$ cat src/rtl/hex_display_scan.sv
// Time-multiplexed scanner for a common-anode 7-segment display; nibbles are double-buffered
// so a frame never mixes old and new digits. Optional macro: LEADING_ZERO_BLANK_EN.
module hex_display_scan #(
    parameter int DIGITS     = 4,
    parameter int PRESCALE   = 50000,
    parameter int PRESCALE_W = 16
) (
    input  logic                  clk,
    input  logic                  rst_n,
    input  logic [4*DIGITS-1:0]   data_in,
    input  logic [DIGITS-1:0]     dp_in,
    input  logic                  load,
    input  logic                  blank,
    output logic [3:0]            hex_out,
    output logic [DIGITS-1:0]     digit_en,
    output logic                  dp_out,
    output logic                  frame
);

    localparam int IDX_W = (DIGITS > 1) ? $clog2(DIGITS) : 1;

    logic [PRESCALE_W-1:0]  cnt_q, cnt_d;
    logic [IDX_W-1:0]       idx_q, idx_d;
    logic [DIGITS-1:0][3:0] pend_data_q, pend_data_d;
    logic [DIGITS-1:0]      pend_dp_q, pend_dp_d;
    logic                   pend_flag_q, pend_flag_d;
    logic [DIGITS-1:0][3:0] disp_data_q, disp_data_d;
    logic [DIGITS-1:0]      disp_dp_q, disp_dp_d;
    logic [3:0]             hex_q, hex_d;
    logic [DIGITS-1:0]      digit_en_q, digit_en_d;
    logic                   dp_q, dp_d;
    logic                   frame_q, frame_d;

    logic                   tick;
    logic                   boundary;
    logic [DIGITS-1:0]      show;
    logic                   lit;

    assign tick     = (cnt_q == PRESCALE_W'(PRESCALE - 1));
    assign boundary = tick && (idx_q == IDX_W'(DIGITS - 1));

    // Digits allowed to light; leading-zero suppression looks only at disp so it
    // can change only at a frame boundary.
    always_comb begin
        show = '1;
`ifdef LEADING_ZERO_BLANK_EN
        begin
            logic nz_above;
            nz_above = 1'b0;
            for (int k = DIGITS - 1; k > 0; k--) begin
                nz_above = nz_above | (disp_data_q[k] != 4'h0);
                show[k]  = nz_above;
            end
        end
`endif
    end

    // NOTE: every signal driven here gets a default first, so no path leaves one
    // unassigned and no latch is inferred.
    always_comb begin
        cnt_d       = tick ? '0 : cnt_q + 1'b1;
        idx_d       = idx_q;
        pend_data_d = pend_data_q;
        pend_dp_d   = pend_dp_q;
        pend_flag_d = pend_flag_q;
        disp_data_d = disp_data_q;
        disp_dp_d   = disp_dp_q;
        frame_d     = 1'b0;

        if (tick) begin
            idx_d = (idx_q == IDX_W'(DIGITS - 1)) ? '0 : idx_q + 1'b1;
        end

        // The boundary consumes the old pending value; a load on the same edge
        // refills pend and keeps the flag set for the next boundary.
        if (boundary && pend_flag_q) begin
            disp_data_d = pend_data_q;
            disp_dp_d   = pend_dp_q;
            pend_flag_d = 1'b0;
            frame_d     = 1'b1;
        end
        if (load) begin
            pend_data_d = data_in;
            pend_dp_d   = dp_in;
            pend_flag_d = 1'b1;
        end

        lit        = !blank && show[idx_q];
        hex_d      = disp_data_q[idx_q];
        digit_en_d = lit ? ~(DIGITS'(1) << idx_q) : '1;
        dp_d       = lit ? ~disp_dp_q[idx_q] : 1'b1;
    end

    // NOTE: state registers use non-blocking assignments so every register samples
    // the pre-edge values regardless of statement order.
    always_ff @(posedge clk or negedge rst_n) begin
        if (!rst_n) begin
            cnt_q       <= '0;
            idx_q       <= '0;
            pend_data_q <= '0;
            pend_dp_q   <= '0;
            pend_flag_q <= 1'b0;
            disp_data_q <= '0;
            disp_dp_q   <= '0;
            hex_q       <= 4'h0;
            digit_en_q  <= '1;
            dp_q        <= 1'b1;
            frame_q     <= 1'b0;
        end else begin
            cnt_q       <= cnt_d;
            idx_q       <= idx_d;
            pend_data_q <= pend_data_d;
            pend_dp_q   <= pend_dp_d;
            pend_flag_q <= pend_flag_d;
            disp_data_q <= disp_data_d;
            disp_dp_q   <= disp_dp_d;
            hex_q       <= hex_d;
            digit_en_q  <= digit_en_d;
            dp_q        <= dp_d;
            frame_q     <= frame_d;
        end
    end

    assign hex_out  = hex_q;
    assign digit_en = digit_en_q;
    assign dp_out   = dp_q;
    assign frame    = frame_q;

endmodule

$ cat config.mk
export PLATFORM = asap7
export DESIGN_NAME = hex_display_scan
export DESIGN_NICKNAME = d
export VERILOG_FILES = /design/src/rtl/hex_display_scan.sv
export SDC_FILE = /design/constraint.sdc
export NUM_CORES = 1
export LEC_CHECK = 0
export ABC_AREA = 1
export BUFFER_PORTS_ARGS = -buffer_cell BUFx2_ASAP7_75t_R
export CAP_MARGIN = 25
export CORE_MARGIN = 0.75
export CORE_UTILIZATION = 30
export CORNER = BC
export CTS_CLUSTER_DIAMETER = 40
export DETAILED_ROUTE_END_ITERATION = 6
export GPL_ROUTABILITY_DRIVEN = 0
export SYNTH_ARGS = -nofsm -noshare
export SYNTH_HDL_FRONTEND = slang
export SYNTH_SLANG_ARGS = --single-unit
$ cat constraint.sdc
# times in ps, capacitances in fF
create_clock -name clk -period 180 [get_ports clk]
set_input_delay 36 -clock clk [delete_from_list [all_inputs] [get_ports clk]]
set_output_delay 36 -clock clk [all_outputs]
set_load 10 [all_outputs]
==> results.toml, run 1 <==
[floorplanning]
num_rows = 49
chipHeight_um = 15.0
placeableCoreArea_um2 = 179
chipWidth_um = 15.0
initial_standard_cell_utilization_of_the_core_pct = 30.8
io_pins = 34
floorplan.die_area_um2 = 226

[global_route]
gr-usage-all-layers_pct = 4.99
number_of_global_route_vias_before_repair = 3252
grt_overflow_total = 0
grt_pass1_wl_um = 1460
grt_max_degree = 36

[setup_path]
worstSetupEndpointType = "register"
timing.reg2reg.setup_slack_ps = 3
start_kind = "register"
ff2ff_path_depth = 7
crit_fanout = 11
crit_path_class = "register to register"
timing.critical_path.required_ps = 213
timing.rr.start = "cnt_q[9]$_DFF_PN0_"
worstPathArrival_ps = 210
ff_to_ff_end = "disp_data_q[11]$_DFFE_PN0P_"

[power_and_ir_drop]
power.internal_mw = 0.657
power_leakage_nw = 35.5
power.switching_mw = 0.272
power-per-cell-area_nw_per_um2 = 13500
combinational_power_share_pct = 10.1
share_clk_of_total_power_pct = 46.4
power.share.switching_pct = 29.3
seq_power_share_pct = 43.5
power_mw = 0.929
vdd_ir_drop_max_mv = 3.63

[place]
post-place-cells = 586
dpl.hpwl_um = 664
detailedPlace.worstSlack_ps = 2.48
port-buffer-count = 33

[sta]
fin_worst_hold_slack_ps = 6.13
finalWorstPathRequiredPeriod_ps = 177
setup_slack_ps = 2.95
timing.final.setup_violations = 0
tightestPinTransition_ps = 75.8
rsz0062_at_grt = "yes"
timing.slew.headroom_pct = 76.3
clock-skew-final_ps = 2.56
achievable-frequency_mhz = 5650
timing.final.crit_share_pct = 98.4
hold_viol_final = 0
timing.final.max_slew_violations = 0

[cells_and_area]
instances_no_fill = 629
fraction_of_layout_instances_using_a_drive_strength_above_1_pct = 30.1
layout_overhead_on_the_synthesized_area_pct = 25.1
diodes = 0
finish.net_count = 550
layout.filler_cells = 893

[cts]
htreeDepth = 3
cts_made_buffers = 9
path_clk_slew_ps = 17
clock-sinks = 69
cts.root.buffer_cell = "BUFx4"
worst_skew_pair_latency_ps = 47
tritoncts = "done"
clk_path_buf_depth = 2

[logic_synthesis]
netlist_area_um2 = 55.0
post_synth_num_cell_types = 29
ys_warn_count = 1
netlist_instances = 369
synth_area_leaders = "DFFASRHQNx1 (48%), NOR2x1 (8.7%), NAND3x1 (6.4%)"
top_area_cell_type_share_of_the_netlist_area_pct = 47.5
synth.ff_latch_count = 69
post_synth.cell_area_avg_um2 = 0.149
yosysTopAreaCell = "DFFASRHQNx1"
synth.yosys.seq_area_share_pct = 47.5

[routing]
dr_wl_m3_um = 397
vias = 3347
wirelength_m2_um = 383
drt-wirelength-per-cell_um = 1.35
detail_route.drc_violations = 0
wl_m4_um = 46
initialDrtViolationCount = 72
avgViaCountPerCell = 5.32
wirelength_um = 848
antenna_left = 0
first_pass_iters = 4

[hold_path]
hold-path-cell-count = 3
worstHoldPathType = "input pin to register"
timing.hold.worst_endpoint = "dp_out$_DFF_PN1_"
worst_hold_startpoint = "blank"

[outcome]
status = "complete, no violations"

[flow_run]
maxCapViolations = 0
-- cells in the mapped netlist --
| master | count |
|---|---|
| AND2x2 | 4 |
| AND2x4 | 1 |
| AND3x2 | 1 |
| AND4x1 | 1 |
| AND4x2 | 1 |
| AO21x1 | 29 |
| AO22x1 | 5 |
| AOI21x1 | 4 |
| BUFx12f | 2 |
| BUFx2 | 5 |
| BUFx3 | 3 |
| BUFx4 | 1 |
| BUFx4f | 1 |
| BUFx6f | 3 |
| DFFASRHQNx1 | 69 |
| INVx1 | 64 |
| INVx2 | 3 |
| NAND2x1 | 28 |
| NAND2x2 | 21 |
| NAND3x1 | 22 |
| NOR2x1 | 55 |
| NOR2x2 | 3 |
| OA21x2 | 3 |
| OAI21x1 | 24 |
| OR2x2 | 1 |
| OR3x1 | 2 |
| TIEHIx1 | 1 |
| XNOR2x2 | 4 |
| XOR2x2 | 8 |
-- metal layers --
| layer | share of wire [%] | GRT usage (%) |
|---|---|---|
| M2 | 45 | 11.8 |
| M3 | 47 | 9.09 |
| M4 | 5.4 | 1.59 |
| M5 | 2.4 | 2.11 |
| M6 | 0 | 0 |
| M7 | 0 | 0 |
-- repair_timing --
item / in CTS / in global routing
setup endpoints to repair: 1 / 22
resized for setup: 0 / 1
hold buffers: 21 / 0
pin swaps: 0 / 5
endpoints found under the hold margin: 31 / 0
setup buffers: 1 / 5
-- worst max-delay path, stage by stage (launching register included) --
cell and delay [ps]:
DFFASRHQNx1 54, NOR2x1 20, NAND2x1 15, NOR2x1 13, NAND2x2 16, BUFx6f 20
OAI21x1 12, NAND2x2 10
-- cell type report --
type,count,area [um^2],area share (%)
Sequential cell,69,26.2,38.0
Multi-Input combinational cell,217,24.1,35.0
Timing Repair Buffer,93,7.93,11.5
Tie cell,69,3.02,4.38
Inverter,67,2.97,4.32
Tap cell,98,2.86,4.15
Clock buffer,14,1.65,2.39
Clock inverter,2,0.175,0.254
-- worst max-delay path by stage --
stage	from	end	slack, ps	cells past startpoint
finish	cnt_q[9]$_DFF_PN0_	disp_data_q[11]$_DFFE_PN0P_	3	7
global placement	cnt_q[4]$_DFF_PN0_	cnt_q[12]$_DFF_PN0_	5	7
CTS	cnt_q[9]$_DFF_PN0_	disp_data_q[14]$_DFFE_PN0P_	1	7
floorplan	cnt_q[11]$_DFF_PN0_	cnt_q[6]$_DFF_PN0_	0.6	7
detailed placement	cnt_q[4]$_DFF_PN0_	cnt_q[12]$_DFF_PN0_	2	7
global route	cnt_q[1]$_DFF_PN0_	disp_data_q[14]$_DFFE_PN0P_	-1	7
-- state kept, by name, summed over array words and instances (netlist names) --
signal,count
digit_en,4
hex_out,4
disp_data_q,16
cnt_q,16
frame,1
disp_dp_q,4
pend_dp_q,4
idx_q,2
pend_flag_q,1
dp_out,1
pend_data_q,16
-- stage by stage --
stage | util (%) | cell area, um^2 | TNS (ps)
after global placement | 36.4 | 64.9 | 0
after detailed placement | 36.4 | 64.9 | 0
after CTS | 38.3 | 68.4 | 0
final | 38.6 | 68.9 | 0
after global routing | 38.6 | 68.9 | -3.14
after floorplan | - | 58.0 | 0
-- cell usage in the layout (no fill, tap or decap), types with 5 or more instances in the layout --
cell type / count
DFFASRHQNx1: 69
TIEHIx1: 69
INVx1: 64
BUFx2: 56
NOR2x1: 54
AO21x1: 29
BUFx3: 29
NAND2x1: 28
OAI21x1: 24
NAND3x1: 22
NAND2x2: 21
BUFx6f: 10
BUFx4: 9
XOR2x2: 8
AO22x1: 5
-- power by group through the flow --
| stage | clock, mW | combinational [mW] | sequential, mW |
|---|---|---|---|
| global route | 0.457 | 0.0998 | 0.405 |
| global placement | 0 | 0.0832 | 0.415 |
| finish | 0.432 | 0.0934 | 0.404 |
| floorplan | 0 | 0.0544 | 0.414 |
| CTS | 0.439 | 0.0938 | 0.405 |
| detailed placement | 0 | 0.0838 | 0.415 |
-- cells by family (layout without fill, tap and decap cells) --
family / after synthesis / in the layout / synth area share [%]
buffers and inverters: 82 / 176 / 8.69
and+or+nand+nor: 140 / 140 / 27.9
DFF: 69 / 69 / 47.5
AOI/OAI and AO/OA: 65 / 65 / 12.3
other: 1 / 69 / 0.0795
xor gates and xnor gates: 12 / 12 / 3.50
Power figures use the tool's default switching activity.
==> inputs of run 2 (changes only) <==
--- a/config.mk
+++ b/config.mk
@@ -14,6 +14,7 @@
 export CTS_CLUSTER_DIAMETER = 40
 export DETAILED_ROUTE_END_ITERATION = 6
 export GPL_ROUTABILITY_DRIVEN = 0
+export RECOVER_POWER = 25
 export SYNTH_ARGS = -nofsm -noshare
 export SYNTH_HDL_FRONTEND = slang
 export SYNTH_SLANG_ARGS = --single-unit
==> run 2 against run 1 <==
Sequential cell count stayed put. Via count stayed put. Non-clock buffer count stayed put. Sequential share of layout area hardly changed. Clock power hardly changed. Final cell count stayed put. Global-route usage stayed put. Clock skew stayed put. Die area stayed put. Sequential power hardly changed. Hold slack stayed put. Final area hardly changed. Critical endpoint unchanged. Largest cell class unchanged. Largest power group unchanged.
==> results.toml, run 2 (same netlist as run 1, synthesis figures left out) <==
[sta]
timing.slew.headroom_pct = 76.4
timing.final.crit_share_pct = 98.4
achievable-frequency_mhz = 5650
tightestPinTransition_ps = 75.5
timing.final.setup_violations = 0
hold_viol_final = 0
timing.final.max_slew_violations = 0
clock-skew-final_ps = 2.56
rsz0062_at_grt = "yes"
finalWorstPathRequiredPeriod_ps = 177

[routing]
avgViaCountPerCell = 5.32
wirelength_um = 848
detail_route.drc_violations = 0
drt-wirelength-per-cell_um = 1.35
first_pass_iters = 4
antenna_left = 0
initialDrtViolationCount = 72
vias = 3347

[cells_and_area]
layout.filler_cells = 892
layout_overhead_on_the_synthesized_area_pct = 25.1
finish.net_count = 550
fraction_of_layout_instances_using_a_drive_strength_above_1_pct = 30.1
utilization_pct = 38.6
final_design_area_no_fill_um2 = 68.9
diodes = 0
multi_input_area_um2 = 24.1
seqCellArea_um2 = 26.2
final_cell_mix = "DFFASRHQNx1 (69), TIEHIx1 (69), INVx1 (64)"
layout_top_registers = "cnt_q x16, disp_data_q x16, pend_data_q x16"

[setup_path]
ff2ff_path_depth = 7
start_kind = "register"
critical_path.max_stage_delay_ps = 54
worstSetupEndpointType = "register"
crit_fanout = 11
critical-path-top-delay-family = "simple AND/OR/NAND/NOR gates"
critical_path.cell_chain = "NOR2x1 -> NAND2x1 -> NOR2x1 -> NAND2x2 -> BUFx6f -> OAI21x1 -> NAND2x2"
crit_path_class = "register to register"
timing.critical_path.required_ps = 213
timing.reg2reg.setup_slack_ps = 3
path_length_in_cells_of_the_critical_path = 7
worstPathArrival_ps = 210
buffering_stage_count_on_the_worst_path_with_inverters_included = 1
crit_slowest_cell = "DFFASRHQNx1"

[global_route]
grt_overflow_total = 0
number_of_global_route_vias_before_repair = 3252
grt_most_used_layer = "M2"
global_route.usage.m2_pct = 11.8
gr_m4_demand_resource_pct = 1.59
grt_max_degree = 36
grt_pass1_wl_um = 1460
gr-usage-all-layers_pct = 4.99
grt_util_m3_pct = 9.09

[cts]
path_clk_slew_ps = 17
cts.root.buffer_cell = "BUFx4"
worst_skew_pair_latency_ps = 47
tritoncts = "done"
htreeDepth = 3
clock-sinks = 69
clk_path_buf_depth = 2
cts_made_buffers = 9

[floorplanning]
chipWidth_um = 15.0
chipHeight_um = 15.0
placeableCoreArea_um2 = 179
initial_standard_cell_utilization_of_the_core_pct = 30.8
io_pins = 34
num_rows = 49
floorplan.die_area_um2 = 226

[power_and_ir_drop]
power_leakage_nw = 35.5
vdd_ir_drop_max_mv = 3.63
power-per-cell-area_nw_per_um2 = 13500

[place]
port-buffer-count = 33
dpl.hpwl_um = 664
post_dp_cell_area_um2 = 64.9

[outcome]
status = "complete, no violations"

[hold_path]
worstHoldPathType = "input pin to register"
hold-path-cell-count = 3

[flow_run]
maxCapViolations = 0
## run 2: changes by cell type in the layout (fill, tap and decap cells not counted)
cell   change
BUFx2      +1
BUFx3      -1
## run 2: path summary, 6_finish.rpt
path / from / endpoint
min in group asynchronous: rst_n / hex_out[3]$_DFF_PN0_
max in group asynchronous: rst_n / pend_data_q[1]$_DFFE_PN0P_
max: cnt_q[9]$_DFF_PN0_ / disp_data_q[11]$_DFFE_PN0P_
min: blank / dp_out$_DFF_PN1_
max reg2reg: cnt_q[9]$_DFF_PN0_ / disp_data_q[11]$_DFFE_PN0P_
min reg2reg: pend_flag_q$_DFFE_PN0P_ / pend_flag_q$_DFFE_PN0P_
## run 2: power breakdown
group / internal (mW) / leakage, nW / switching [mW] / total [mW]
logic: 0.0373 / 26.5 / 0.0558 / 0.0932
registers: 0.393 / 7.47 / 0.0116 / 0.404
clock network: 0.227 / 1.44 / 0.205 / 0.432
## run 2: final cells by class
class	instances	area share [%]
Sequential cell	69	38.0
Inverter	67	4.32
Multi-Input combinational cell	217	35.0
Timing Repair Buffer	93	11.5
Tap cell	98	4.15
Clock buffer	14	2.39
Tie cell	69	4.38
Clock inverter	2	0.254
## run 2: worst min-delay path: cells and delay by family
kind,cells,cell delay [ps]
AO/OA/AOI/OAI,1,7
buffers and inverters,2,23
## run 2: what timing repair did
item / 4_1_cts / 5_1_grt
pin swaps: 0 / 5
endpoints found under the setup margin: 1 / 22
gates resized for setup: 0 / 1
setup buffers: 1 / 5
hold endpoints to repair: 31 / 0
hold buffers: 21 / 0
## run 2: per-layer routing
metal	up-vias	wire length, um
M6	0	0
M5	0	20
M2	1866	383
M4	16	46
M3	94	397
M1	1371	-
M7	-	0
## run 2: through the flow
step | worst slack (ps) | TNS (ps) | hold WS, ps | total power [mW] | std cells
floorplan | 0.633 | 0 | 10.2 | 0.468 | 437
global placement | 5.26 | 0 | 38.4 | 0.498 | 586
detailed placement | 2.48 | 0 | 38.4 | 0.499 | 586
CTS | 1.15 | 0 | 4.86 | 0.937 | 624
global route | -1.10 | -3.14 | 4.68 | 0.962 | 629
finish | 2.95 | 0 | 6.13 | 0.929 | 629
==> inputs of run 3 (changes only) <==
==> constraint.sdc (replaced) <==
# times in ps, capacitances in fF
create_clock -name clk -period 200 [get_ports clk]
set_input_delay 40 -clock clk [delete_from_list [all_inputs] [get_ports clk]]
set_output_delay 40 -clock clk [all_outputs]
set_load 10 [all_outputs]
==> run 3 against run 2 <==
Via count shrank 3.7%. Clock power shrank 2%. Fmax shrank 6.2%. Non-clock buffer count shrank 40. Power shrank 6.9%. Die area is the same. Core utilization shrank 2.0 points. Clock skew grew 0.26 ps. Worst setup slack gained 8.4 ps. Sequential share of layout area grew 2.1 points. Wire length grew 3.3%. Highest routed layer unchanged.
==> results.toml, run 3 (same netlist as run 1, synthesis figures left out) <==
[sta]
setup_slack_ps = 11.3
timing.final.setup_violations = 0
timing.final.max_slew_violations = 0
tightestPinTransition_ps = 97.1
setup_tns_ps = 0
fin_worst_hold_slack_ps = 2.68
clock-skew-final_ps = 2.82
finalWorstPathRequiredPeriod_ps = 189
timing.final.crit_share_pct = 94.3
rsz0062_at_grt = "no"
hold_viol_final = 0
timing.slew.headroom_pct = 69.7
achievable-frequency_mhz = 5300

[cells_and_area]
layout_top_registers = "cnt_q x16, disp_data_q x16, pend_data_q x16"
diodes = 0
final_design_area_no_fill_um2 = 65.2
fraction_of_layout_instances_using_a_drive_strength_above_1_pct = 24.1
utilization_pct = 36.5
seqCellArea_um2 = 26.2
finish.net_count = 510
layout_overhead_on_the_synthesized_area_pct = 18.5
layout.filler_cells = 875
multi_input_area_um2 = 24.1
instances_no_fill = 588
final_cell_mix = "DFFASRHQNx1 (69), TIEHIx1 (69), INVx1 (64)"

[flow_run]
maxCapViolations = 0

[global_route]
gr-usage-all-layers_pct = 5.21
grt_max_degree = 33
number_of_global_route_vias_before_repair = 3119
grt_pass1_wl_um = 1490
grt_overflow_total = 0

[cts]
cts_resizes = 0
worst_skew_pair_latency_ps = 47
cts.root.buffer_cell = "BUFx4"
htreeDepth = 3
clock-sinks = 69
cts_made_buffers = 9
clk_path_buf_depth = 2
path_clk_slew_ps = 17
tritoncts = "done"
holdBufCountCts = 0
cts.repair_timing.setup_buffer_count = 0

[place]
post-place-cells = 567
port-buffer-count = 33
dpl.hpwl_um = 658
post_dp_cell_area_um2 = 62.9
detailedPlace.worstSlack_ps = 17.4

[hold_path]
worstHoldPathType = "input pin to async pin"

[setup_path]
worstPathArrival_ps = 222
worstSetupEndpointType = "register"
timing.critical_path.required_ps = 233
crit_path_class = "register to register"
crit_fanout = 17
start_kind = "register"

[floorplanning]
io_pins = 34
initial_standard_cell_utilization_of_the_core_pct = 30.8
chipHeight_um = 15.0
chipWidth_um = 15.0
floorplan.die_area_um2 = 226
num_rows = 49
placeableCoreArea_um2 = 179

[routing]
drt-wirelength-per-cell_um = 1.49
initialDrtViolationCount = 57
detail_route.drc_violations = 0
antenna_left = 0
wirelength_um = 876
first_pass_iters = 3
avgViaCountPerCell = 5.48
vias = 3222

[power_and_ir_drop]
power.internal_mw = 0.616
power.switching_mw = 0.249
vdd_ir_drop_max_mv = 3.43
power-per-cell-area_nw_per_um2 = 13300
seq_power_share_pct = 42.1
power_mw = 0.865
share_clk_of_total_power_pct = 49.1
power_leakage_nw = 30.7
combinational_power_share_pct = 8.9
power.share.switching_pct = 28.8

[outcome]
status = "complete, no violations"
[run 3: cell types whose count changed in the layout (fill, tap and decap cells not counted), sizes merged]
cell  before  now
BUF      107   66
[run 3: area by class of cell]
cell class,count,area share [%]
flip-flops and latches,69,40.1
clock inverters,2,0.224
multi-input cells,217,36.9
inverters,67,4.56
tie cells,69,4.63
well taps,98,4.38
clock buffers,13,2.75
repair buffers,53,6.48
[run 3: worst max-delay path, cell delays in order (launching register included)]
cell and delay, ps:
DFFASRHQNx1 57, INVx1 19, NOR2x1 11, NAND2x1 13, NOR2x1 12, NAND2x2 11
BUFx6f 20, OAI21x1 13, NAND2x2 12
[run 3: power by group through the flow]
stage	registers, mW	logic, mW	clock network [mW]
after floorplan	0.372	0.0489	0
after global placement	0.373	0.0741	0
after detailed placement	0.374	0.0747	0
after CTS	0.364	0.0749	0.430
after global routing	0.365	0.0827	0.446
final	0.364	0.0769	0.425
[run 3: per-layer routing]
layer,wire (um),track usage (%),vias up
M2,376,12.1,1806
M3,417,9.78,104
M4,54,1.54,22
M5,28,2.24,0
M1,-,-,1290
M6,0,0,0
M7,0,0,-
[run 3: path summary, 6_finish.rpt]
check | startpoint | endpoint | slack, ps | cells after the start
worst max-delay path | cnt_q[7]$_DFF_PN0_ | disp_data_q[8]$_DFFE_PN0P_ | 11 | 8
worst max register to register | cnt_q[7]$_DFF_PN0_ | disp_data_q[8]$_DFFE_PN0P_ | 11 | 8
min in group clk | dp_in[0] | pend_dp_q[0]$_DFFE_PN0P_ | 3 | 2
worst min-delay path | rst_n | hex_out[2]$_DFF_PN0_ | 3 | 1
worst min register to register | cnt_q[0]$_DFF_PN0_ | cnt_q[0]$_DFF_PN0_ | 39 | 0
max in group asynchronous | rst_n | cnt_q[2]$_DFF_PN0_ | 131 | 2
